$ cat src/rtl/alu_nibble_sequencer_if.sv
// Requester-side bundle for the nibble sequencer.
// Carries the start/abort handshake, operands and result.
interface alu_nibble_sequencer_if #(
    parameter int NIBBLES = 4
);
    localparam int W = 4 * NIBBLES;

    logic         start;
    logic         abort;
    logic [W-1:0] op_a;
    logic [W-1:0] op_b;
    logic         op_cin;
    logic [1:0]   op_m;
    logic         busy;
    logic         done;
    logic [W-1:0] result;
    logic         carry_out;

    modport master (
        output start, abort, op_a, op_b, op_cin, op_m,
        input  busy, done, result, carry_out
    );

    modport slave (
        input  start, abort, op_a, op_b, op_cin, op_m,
        output busy, done, result, carry_out
    );
endinterface

$ cat src/rtl/alu_nibble_sequencer.sv
// Runs a wide operation on one shared 4-bit ALU,
// one nibble per cycle, LSB first, carry chained.
module alu_nibble_sequencer #(
    parameter int NIBBLES = 4
) (
    input  logic                  clk,
    input  logic                  rst,
    alu_nibble_sequencer_if.slave bus,
    output logic [3:0]            alu_a,
    output logic [3:0]            alu_b,
    output logic                  alu_cin,
    output logic [1:0]            alu_m,
    input  logic [3:0]            alu_f,
    input  logic                  alu_cout
);
    localparam int W  = 4 * NIBBLES;
    localparam int IW = $clog2(NIBBLES);
    localparam logic [IW-1:0] LAST = IW'(NIBBLES - 1);

    typedef enum logic [1:0] {
        IDLE = 2'd0,
        RUN  = 2'd1,
        DONE = 2'd2
    } state_t;

    state_t         state;
    logic [IW-1:0]  idx;
    logic [W-1:0]   a_reg;
    logic [W-1:0]   b_reg;
    logic           cin_reg;
    logic           carry_reg;
    logic [1:0]     m_reg;
    logic [W-1:0]   result_reg;
    logic           cout_reg;
    logic           busy_reg;
    logic           done_reg;

    assign bus.busy      = busy_reg;
    assign bus.done      = done_reg;
    assign bus.result    = result_reg;
    assign bus.carry_out = cout_reg;

    // Present the current nibble to the ALU only while running.
    always_comb begin
        alu_a   = '0;
        alu_b   = '0;
        alu_cin = 1'b0;
        alu_m   = '0;
        if (state == RUN) begin
            alu_a   = a_reg[4*idx +: 4];
            alu_b   = b_reg[4*idx +: 4];
            alu_cin = (idx == '0) ? cin_reg : carry_reg;
            alu_m   = m_reg;
        end
    end

    // Sequencer FSM; an aborted nibble is not written back.
    always_ff @(posedge clk or posedge rst) begin
        if (rst) begin
            state      <= IDLE;
            idx        <= '0;
            a_reg      <= '0;
            b_reg      <= '0;
            cin_reg    <= 1'b0;
            carry_reg  <= 1'b0;
            m_reg      <= '0;
            result_reg <= '0;
            cout_reg   <= 1'b0;
            busy_reg   <= 1'b0;
            done_reg   <= 1'b0;
        end else begin
            done_reg <= 1'b0;
            unique case (state)
                IDLE: begin
                    if (bus.start) begin
                        a_reg    <= bus.op_a;
                        b_reg    <= bus.op_b;
                        cin_reg  <= bus.op_cin;
                        m_reg    <= bus.op_m;
                        idx      <= '0;
                        busy_reg <= 1'b1;
                        state    <= RUN;
                    end
                end
                RUN: begin
                    if (bus.abort) begin
                        busy_reg <= 1'b0;
                        state    <= IDLE;
                    end else begin
                        result_reg[4*idx +: 4] <= alu_f;
                        carry_reg <= alu_cout;
                        if (idx == LAST) begin
                            cout_reg <= alu_cout;
                            done_reg <= 1'b1;
                            state    <= DONE;
                        end else begin
                            idx <= idx + 1'b1;
                        end
                    end
                end
                DONE: begin
                    busy_reg <= 1'b0;
                    state    <= IDLE;
                end
                default: begin
                    busy_reg <= 1'b0;
                    state    <= IDLE;
                end
            endcase
        end
    end
endmodule

$ cat src/flat_wrapper.sv
// flat-port wrapper written by rule: the top's interface ports become plain ports
module alu_nibble_sequencer_flat 
#(
    parameter int NIBBLES = 4
)
  (clk, rst, alu_a, alu_b, alu_cin, alu_m, alu_f, alu_cout, bus_start, bus_abort, bus_op_a, bus_op_b, bus_op_cin, bus_op_m, bus_busy, bus_done, bus_result, bus_carry_out);
  alu_nibble_sequencer_if #(.NIBBLES(NIBBLES)) bus_i ();
  input  logic clk;
  input  logic rst;
  output logic [3:0] alu_a;
  output logic [3:0] alu_b;
  output logic alu_cin;
  output logic [1:0] alu_m;
  input  logic [3:0] alu_f;
  input  logic alu_cout;
  input wire logic [$bits(bus_i.start)-1:0] bus_start;
  input wire logic [$bits(bus_i.abort)-1:0] bus_abort;
  input wire logic [$bits(bus_i.op_a)-1:0] bus_op_a;
  input wire logic [$bits(bus_i.op_b)-1:0] bus_op_b;
  input wire logic [$bits(bus_i.op_cin)-1:0] bus_op_cin;
  input wire logic [$bits(bus_i.op_m)-1:0] bus_op_m;
  output wire logic [$bits(bus_i.busy)-1:0] bus_busy;
  output wire logic [$bits(bus_i.done)-1:0] bus_done;
  output wire logic [$bits(bus_i.result)-1:0] bus_result;
  output wire logic [$bits(bus_i.carry_out)-1:0] bus_carry_out;
  assign bus_i.start = bus_start;
  assign bus_i.abort = bus_abort;
  assign bus_i.op_a = bus_op_a;
  assign bus_i.op_b = bus_op_b;
  assign bus_i.op_cin = bus_op_cin;
  assign bus_i.op_m = bus_op_m;
  assign bus_busy = bus_i.busy;
  assign bus_done = bus_i.done;
  assign bus_result = bus_i.result;
  assign bus_carry_out = bus_i.carry_out;
  alu_nibble_sequencer #(.NIBBLES(NIBBLES)) u_core (.clk(clk), .rst(rst), .bus(bus_i), .alu_a(alu_a), .alu_b(alu_b), .alu_cin(alu_cin), .alu_m(alu_m), .alu_f(alu_f), .alu_cout(alu_cout));
endmodule
$ cat config.mk
export PLATFORM = asap7
export DESIGN_NAME = alu_nibble_sequencer_flat
export DESIGN_NICKNAME = d
export VERILOG_FILES = /design/src/rtl/alu_nibble_sequencer_if.sv /design/src/rtl/alu_nibble_sequencer.sv /design/src/flat_wrapper.sv
export SDC_FILE = /design/constraint.sdc
export NUM_CORES = 1
export LEC_CHECK = 0
export ABC_AREA = 1
export BUFFER_PORTS_ARGS = -buffer_cell BUFx2_ASAP7_75t_R
export CORE_MARGIN = 2
export CORE_UTILIZATION = 45
export CORNER = TC
export DETAILED_ROUTE_END_ITERATION = 10
export PLACE_DENSITY = 0.66
export SLEW_MARGIN = 5
export SYNTH_ARGS = -nofsm -noshare
export SYNTH_HDL_FRONTEND = slang
export SYNTH_SLANG_ARGS = --single-unit
$ cat constraint.sdc
# times in ps, capacitances in fF
create_clock -name clk -period 350 [get_ports clk]
set_input_delay 0 -clock clk [delete_from_list [all_inputs] [get_ports clk]]
set_output_delay 0 -clock clk [all_outputs]
set_load 5 [all_outputs]
==> run summary, run 1 <==
synthesized instance count -> 303
routed wire length -> 1030 µm
Clock transition at path regs -> 34 ps
die height -> 14.0 µm
H-tree level count -> 3
count of pins over their slew limit -> 0
Util after Layout -> 66.4%
clk_skew -> 5.01 ps
average cell area after synthesis -> 0.150 µm²
Seq/Total Area, Yosys -> 49.3%
Die X -> 14.0 µm
vias in the first global route -> 3381
gpl congestion -> 0.545
Num CTS Buffers -> 9
Hold Crit Class -> in2reg
Antenna Nets Post-Route -> 0
gr usage total -> 6.36%
Critical R2R Launch -> u_core.state[0]$_DFFE_PP0P_
most frequent cells in the layout -> BUFx2 (209), DFFASRHQNx1 (59), TIEHIx1 (59)
# Max-Cap Violations -> 0
DRT iter0 DRCs -> 103
core area -> 96.6 µm²
crit end category -> output port
fin crit period -> 321 ps
Filler cells -> 573
final hold vios -> 0
final critical-path share of the clock period -> 91.7%
ANT cells -> 0
RR Endpoint -> u_core.b_reg[1]$_DFFE_PP0P_
reg2reg setup slack -> 72 ps
Slew @ Worst Pin -> 272 ps
outcome -> finished, final reports clean
CTS-repair resized insts -> 0
RSZ-0062 raised after global routing -> false
Critical Path Fanout Max -> 7
Initial Util -> 47.0%
post-cts hold buffer count -> 103
Worst path depth -> 6
top cells by area, synth -> DFFASRHQNx1 (49%), NOR2x1 (9.1%), AO21x2 (6.7%)
synth unique cells -> 24
CTS tree -> built
worst hold slack -> 2.39 ps
Clock Latency Late Sink -> 60 ps
critical path launch point type -> flop
CP max-delay cell -> DFFASRHQNx1
CP max stage delay -> 84 ps
Worst EP arrival -> 321 ps
grt ovf -> 0
FP Rows -> 36
vias post-DR -> 3552
Area after DPL -> 53.5 µm²
Synth Register Bits -> 59
area grow syn2layout -> 41.4%
LEAKAGE -> 43.8 nW
Nets -> 601
via-per-instance ratio -> 5.60
number of setup buffers added after CTS -> 0
CP Buf/Inv Count -> 3
Avg WL per Cell -> 1.62 µm
drt drc -> 0
Synth area leader -> DFFASRHQNx1
Ports -> 74
setup violators final -> 0
first-pass GRT wire length -> 1640 µm
cell family with most CP delay -> buffers and inverters
Slew Limit Headroom -> 14.9%
layout cell share with drive strength beyond 1 -> 51.2%
CTS root buf -> BUFx2
CP startpoint -> u_core.idx[0]$_DFFE_PP0P_
dpl cells -> 494
FF-to-FF path depth -> 6
CP endpoint -> alu_b[1]
TritonRoute pass-1 iters -> 3
worst vdd ir -> 0.00617 V
final non-filler cell total -> 634
cells along the critical path -> INVx2 > NOR2x1 > BUFx3 > AOI22x1 > AOI21x1 > BUFx2
CTS sink count -> 59
Port Buffers -> 73
Sum Neg Setup Slack -> 0 ps
largest net degree at the start of global routing -> 60
post-DP HPWL -> 699 µm
Finished Cell Area -> 64.2 µm²
Synth warnings -> 1
Yosys top cell area share -> 49.3%
Crit path required time -> 350 ps
Die ar. -> 197 µm²
commonest non-fill, non-tap cell in the layout -> BUFx2
buffer depth of the longest clock path -> 2
Synth Cell Area -> 45.4 µm²
PwrDens -> 16000 nW/µm²
critical path type -> reg2out
fmax -> 3.11 GHz
## final cells by class
class	count	area (µm²)	share of cell area, %
flip-flops and latches	59	22.4	34.9
repair buffers	202	14.9	23.2
clock buffers	16	1.63	2.55
multi-input cells	176	18.3	28.6
well taps	72	2.10	3.27
inverters	50	2.27	3.55
tie cells	59	2.58	4.02
## metrics by stage
step           total power [mW]  worst slack [ps]
2_1_floorplan             0.757               135
3_3_place_gp              0.825               101
3_5_place_dp              0.830              96.1
4_1_cts                    1.02              28.9
5_1_grt                    1.07              18.1
6_report                   1.03              28.9
## cell families (layout without fill, tap and decap cells)
logic type | count (synthesis) | count (layout) | synth area share (%)
other | 1 | 59 | 0.0964
and+or+nand+nor | 93 | 93 | 20.2
DFF | 59 | 59 | 49.3
buffers and inverters | 67 | 268 | 10.2
AOI/OAI and AO/OA | 83 | 83 | 20.2
## synth_stat cells (all sizes together)
cell and instances:
NAND2 20, AOI22 8, DFFASRHQN 59, NOR2 57, INV 50, AND2 1, TIEHI 1, BUF 17
OA21 13, OA22 8, AO21 42, NOR3 3, OAI21 2, AOI21 10, AND3 12
## worst min-delay path by stage
| stage | cells past startpoint | slack [ps] | startpoint | end |
|---|---|---|---|---|
| floorplan | 2 | 6 | alu_cout | u_core.bus.carry_out$_DFFE_PP0P_ |
| global placement | 2 | 25 | bus_op_b[0] | u_core.b_reg[0]$_DFFE_PP0P_ |
| detailed placement | 2 | 25 | bus_op_b[2] | u_core.b_reg[2]$_DFFE_PP0P_ |
| CTS | 2 | -42 | bus_op_b[6] | u_core.b_reg[6]$_DFFE_PP0P_ |
| global route | 5 | 1 | alu_f[0] | u_core.bus.result[0]$_DFFE_PP0P_ |
| finish | 5 | 2 | alu_f[0] | u_core.bus.result[8]$_DFFE_PP0P_ |
## where the power goes
group          internal, mW  switching, mW
Sequential            0.296         0.0590
Clock                0.0766         0.0695
Combinational         0.238          0.289
Total                 0.610          0.417
## tightest hold or removal path, stage by stage
cell and delay [ps]:
BUFx2 15, BUFx2 18, INVx1 12, AND3x1 28, NOR2x1 12
## per-layer routing
layer | up-vias | GRT usage, % | part of all wire (%) | wire length, µm
M3 | 205 | 12.8 | 48 | 493
M2 | 1891 | 13.1 | 37 | 376
M7 | - | 0 | 0 | 0
M5 | 0 | 2.34 | 5.0 | 51
M6 | 0 | 0 | 0 | 0
M1 | 1407 | - | - | -
M4 | 49 | 2.90 | 10 | 104
Note: power is estimated with default switching activity, not from simulation.
==> inputs of run 2 (changes only) <==
Settings changed: GPL_TIMING_DRIVEN set to 0.
==> run 2 against run 1 <==
- maximum frequency up 6.0%
- count of clock-buffer cells in the layout down 1
- largest power group unchanged
- clock skew down 0.53 ps
- global-route usage up 0.48 points
- final area up 4.8%
- sequential share of layout area down 1.6 points
==> run summary, run 2 (synthesis results as in run 1) <==
critical path launch point type -> flop
Critical Path Fanout Max -> 10 (+3)
first-pass GRT wire length -> 1720 µm (+4.7%)
Avg WL per Cell -> 1.68 µm (+3.6%)
FP Rows -> 36 (unchanged)
Initial Util -> 47.0% (unchanged)
grt ovf -> 0 (unchanged)
TritonRoute pass-1 iters -> 4 (+1)
post-DP HPWL -> 746 µm (+6.7%)
largest net degree at the start of global routing -> 30 (-50%)
crit end category -> output port
Filler cells -> 538 (-6.1%)
DRT iter0 DRCs -> 71 (-31%)
Num CTS Buffers -> 9 (unchanged)
Port Buffers -> 73 (unchanged)
hold_sp -> alu_f[0]
core area -> 96.6 µm² (unchanged)
Hold Crit Class -> in2reg
final hold vios -> 0 (unchanged)
CTS-repair resized insts -> 0 (unchanged)
Crit path required time -> 350 ps (about the same)
CTS tree -> built
Die ar. -> 197 µm² (unchanged)
# Max-Cap Violations -> 0 (unchanged)
Critical R2R Launch -> u_core.state[0]$_DFFE_PP0P_
PwrDens -> 15900 nW/µm² (-0.66%)
LEAKAGE -> 48.7 nW (+11%)
vias post-DR -> 3661 (+3.1%)
worst vdd ir -> 0.00503 V (-18%)
gr usage total -> 6.84% (+0.48 points)
Worst EP arrival -> 303 ps (-18 ps)
Slew @ Worst Pin -> 62.0 ps (-210 ps)
H-tree level count -> 3 (unchanged)
die height -> 14.0 µm (unchanged)
critical path type -> reg2out
ANT cells -> 0 (unchanged)
Util after Layout -> 69.6% (+3.2 points)
outcome -> finished, final reports clean
setup violators final -> 0 (unchanged)
Antenna Nets Post-Route -> 0 (unchanged)
vias in the first global route -> 3396 (+0.44%)
layout cell share with drive strength beyond 1 -> 52.9% (+1.7 points)
routed wire length -> 1100 µm (+6.8%)
CTS sink count -> 59 (unchanged)
most frequent cells in the layout -> BUFx2 (217), DFFASRHQNx1 (59), TIEHIx1 (59)
RSZ-0062 raised after global routing -> false
fmax -> 3.30 GHz (+6.0%)
Area after DPL -> 55.9 µm² (+4.6%)
via-per-instance ratio -> 5.60 (about the same)
area grow syn2layout -> 48.1%
register area -> 22.4 µm² (unchanged)
fin crit period -> 303 ps (-18.1 ps)
Slew Limit Headroom -> 80.6% (+66 points)
worst hold slack -> 3.92 ps (+1.53 ps)
Die X -> 14.0 µm (unchanged)
count of pins over their slew limit -> 0 (unchanged)
CTS root buf -> BUFx2
area of the multi-input gates -> 18.3 µm² (unchanged)
final critical-path share of the clock period -> 86.6% (-5.2 points)
gpl congestion -> 0.553 (+1.6%)
Sum Neg Setup Slack -> 0 ps (unchanged)
Nets -> 622 (+3.5%)
Ports -> 74 (unchanged)
clk_skew -> 4.48 ps (-0.526 ps)
drt drc -> 0 (unchanged)
Clock Latency Late Sink -> 60 ps (about the same)
Clock transition at path regs -> 32 ps (-2 ps)
buffer depth of the longest clock path -> 2 (unchanged)
commonest non-fill, non-tap cell in the layout -> BUFx2
Finished Cell Area -> 67.2 µm² (+4.8%)
CP startpoint -> u_core.idx[0]$_DFFE_PP0P_
## run 2: cell types whose count changed in the layout (fill, tap and decap cells not counted)
cell     change
BUFx16f      +1
BUFx6f       +2
BUFx4f       +2
BUFx2        +8
BUFx12f      +5
BUFx8        +3
BUFx10       -1
## run 2: layout make-up
class                           count  area share (%)
Buffer                             17            3.51
Clock buffer                       15            2.58
Inverter                           50            3.38
Multi-Input combinational cell    176            27.3
Sequential cell                    59            33.3
Tap cell                           72            3.12
Tie cell                           59            3.84
Timing Repair Buffer              206            23.0
## run 2: path summary, 6_finish.rpt
check                                                          to  slack [ps]  depth (start not counted)
worst max-delay path                                     alu_b[2]          47                          6
worst min-delay path             u_core.bus.result[8]$_DFFE_PP0P_           4                          5
worst max register to register       u_core.a_reg[12]$_DFFE_PP0P_         104                          7
worst min register to register  u_core.bus.result[13]$_DFFE_PP0P_          69                          2
max in group asynchronous              u_core.cin_reg$_DFFE_PP0P_         273                          8
min in group asynchronous             u_core.a_reg[6]$_DFFE_PP0P_          21                          7
## run 2: per-stage QoR
stage,power [mW],cells,setup slack (ps)
after global routing,1.11,654,34.1
final,1.07,654,47.0
after CTS,1.06,630,46.3
after floorplan,0.757,361,135
after global placement,0.855,506,120
after detailed placement,0.860,508,118
## run 2: per-layer routing
metal	vias to the layer above	global-route usage [%]	wire length, µm
M1	1448	-	-
M2	1967	14.8	410
M3	197	13.7	543
M4	49	2.56	94
M5	0	2.38	47
M6	0	0	0
M7	-	0	0
## run 2: report_power, final
group / internal, mW / switching (mW)
Combinational: 0.263 / 0.303
Clock: 0.0849 / 0.0689
Sequential: 0.296 / 0.0545
Total: 0.644 / 0.426
## run 2: what timing repair did
item,in CTS,in global routing
setup buffers,0,0
hold endpoints to repair,86,15
hold buffers,107,24
## run 2: worst max-delay path, stage by stage (launching register included)
cell         delay (ps)
DFFASRHQNx1          83
INVx2                27
NAND2x1              23
BUFx3                34
OA22x2               29
AOI21x1              12
BUFx2                31
==> inputs of run 3 (changes only) <==
==> constraint.sdc (replaced) <==
# times in ps, capacitances in fF
create_clock -name clk -period 350 [get_ports clk]
set_input_delay 35 -clock clk [delete_from_list [all_inputs] [get_ports clk]]
set_output_delay 35 -clock clk [all_outputs]
set_load 5 [all_outputs]
==> run 3 against run 2 <==
- first-iteration DRC count decreased by 8.5%
- clock power about the same
- critical path depth decreased by 1
- register-to-register slack improved by 13 ps
- combinational power decreased by 9.9%
- sequential share of layout area increased by 3.5 points
- non-clock buffer count decreased by 88
- final area decreased by 9.5%
- global-route usage decreased by 0.48 points
- utilization decreased by 6.6 points
- setup slack got worse by 26 ps
- sequential power about the same
==> run summary, run 3 (synthesis results as in run 1) <==
Internal Power -> 604 µW (-6.1%)
Slew Limit Headroom -> 79.1% (-1.5 points)
area of the multi-input gates -> 18.3 µm² (unchanged)
Ports -> 74 (unchanged)
Port Buffers -> 73 (unchanged)
ANT cells -> 0 (unchanged)
fmax -> 3.04 GHz (-8.0%)
outcome -> finished, final reports clean
grt ovf -> 0 (unchanged)
Hold Crit Class -> in2reg
routed wire length -> 996 µm (-9.1%)
RSZ-0062 raised after global routing -> false
gr usage total -> 6.36% (-0.48 points)
largest net degree at the start of global routing -> 30 (unchanged)
Sequential Power Share -> 34.4% (+1.7 points)
Filler cells -> 556 (+3.3%)
clk_skew -> 5.04 ps (+0.561 ps)
Sum Neg Setup Slack -> 0 ps (unchanged)
most frequent cells in the layout -> BUFx2 (128), DFFASRHQNx1 (59), TIEHIx1 (59)
Worst EP arrival -> 294 ps (-9 ps)
via-per-instance ratio -> 5.77 (+3.0%)
Net Switching -> 410 µW (-3.7%)
Clock transition at path regs -> 30 ps (about the same)
count of pins over their slew limit -> 0 (unchanged)
die height -> 14.0 µm (unchanged)
Area after DPL -> 55.9 µm² (unchanged)
PwrDens -> 16700 nW/µm² (+4.8%)
CTS sink count -> 59 (unchanged)
hold path cells -> 3 (-2)
FF-to-FF path depth -> 6 (-1)
Die X -> 14.0 µm (unchanged)
fin crit period -> 329 ps (+26.5 ps)
CTS root buf -> BUFx2
combinational share of power -> 50.3% (-2.6 points)
CTS tree -> built
crit end category -> output port
LEAKAGE -> 42.2 nW (-13%)
post-DP HPWL -> 746 µm (unchanged)
final hold vios -> 0 (unchanged)
first-pass GRT wire length -> 1590 µm (-7.4%)
layout cell share with drive strength beyond 1 -> 44.5% (-8.4 points)
final critical-path share of the clock period -> 94.1% (+7.6 points)
Initial Util -> 47.0% (unchanged)
DRT iter0 DRCs -> 65 (-8.5%)
area grow syn2layout -> 34.0%
commonest non-fill, non-tap cell in the layout -> BUFx2
Critical Path Fanout Max -> 10 (unchanged)
vias post-DR -> 3264 (-11%)
drt drc -> 0 (unchanged)
Die ar. -> 197 µm² (unchanged)
Net Sw Frac -> 40.4% (+0.62 points)
critical path type -> reg2out
core area -> 96.6 µm² (unchanged)
H-tree level count -> 3 (unchanged)
register area -> 22.4 µm² (unchanged)
# Max-Cap Violations -> 0 (unchanged)
TritonRoute pass-1 iters -> 3 (-1)
Util after Layout -> 63.0% (-6.6 points)
Clock Latency Late Sink -> 60 ps (about the same)
CTS-repair resized insts -> 0 (unchanged)
setup violators final -> 0 (unchanged)
critical path launch point type -> flop
Crit path required time -> 315 ps (-35 ps)
buffer depth of the longest clock path -> 2 (unchanged)
Antenna Nets Post-Route -> 0 (unchanged)
worst vdd ir -> 0.00513 V (+2.0%)
Nets -> 534 (-14%)
Avg WL per Cell -> 1.76 µm (+5.0%)
Finished Cell Area -> 60.8 µm² (-9.5%)
gpl congestion -> 0.553 (unchanged)
Clock Power Share -> 15.2% (+0.8 points)
FP Rows -> 36 (unchanged)
Slew @ Worst Pin -> 66.7 ps (+4.72 ps)
vias in the first global route -> 3061 (-9.9%)
Num CTS Buffers -> 9 (unchanged)
==> run 3: cell types whose count changed in the layout (fill, tap and decap cells not counted) <==
| cell | delta |
|---|---|
| BUFx2 | -89 |
| BUFx3 | +1 |
==> run 3: per-stage QoR <==
stage	worst slack [ps]	total power, mW	hold WS (ps)	cells
5_1_grt	7.41	1.05	0.668	566
2_1_floorplan	115	0.757	41.1	361
4_1_cts	11.3	1.02	4.62	565
6_report	20.5	1.01	6.53	566
3_5_place_dp	82.9	0.860	51.8	508
3_3_place_gp	84.8	0.855	59.7	506
==> run 3: area by class of cell <==
cell class	instances	area share [%]
well taps	72	3.45
multi-input cells	176	30.2
inverters	50	3.74
clock buffers	15	2.85
tie cells	59	4.24
repair buffers	118	14.9
plain buffers	17	3.88
flip-flops and latches	59	36.8
==> run 3: worst paths after layout <==
kind | start | end | slack (ps)
max | u_core.idx[0]$_DFFE_PP0P_ | alu_b[0] | 21
min | bus_op_b[2] | u_core.b_reg[2]$_DFFE_PP0P_ | 7
max reg2reg | u_core.state[0]$_DFFE_PP0P_ | u_core.idx[0]$_DFFE_PP0P_ | 117
min reg2reg | u_core.bus.result[13]$_DFFE_PP0P_ | u_core.bus.result[13]$_DFFE_PP0P_ | 69
max in group asynchronous | rst | u_core.b_reg[5]$_DFFE_PP0P_ | 241
min in group asynchronous | rst | u_core.a_reg[2]$_DFFE_PP0P_ | 15
==> run 3: critical path: stages, from the launching register on <==
cell,delay [ps]
DFFASRHQNx1,84
NAND2x1,37
BUFx2,43
OA22x2,29
AOI21x1,9
BUFx2,30
==> run 3: power by group through the flow <==
| stage | logic [mW] | registers [mW] | clock network, mW |
|---|---|---|---|
| 3_5_place_dp | 0.504 | 0.356 | 0 |
| 6_report | 0.510 | 0.349 | 0.155 |
| 2_1_floorplan | 0.408 | 0.349 | 0 |
| 3_3_place_gp | 0.499 | 0.356 | 0 |
| 5_1_grt | 0.537 | 0.354 | 0.163 |
| 4_1_cts | 0.514 | 0.350 | 0.156 |
==> run 3: layer usage <==
layer	up-vias	track usage [%]	wire length, µm
M2	1766	14.0	379
M6	0	0	0
M5	0	2.19	44
M7	-	0	0
M4	45	2.84	102
M3	181	12.2	469
M1	1272	-	-
==> run 3: repair_timing <==
action,CTS,global route
endpoints found under the setup margin,0,1
hold buffers,42,0
setup buffers,0,1
endpoints found under the hold margin,54,0
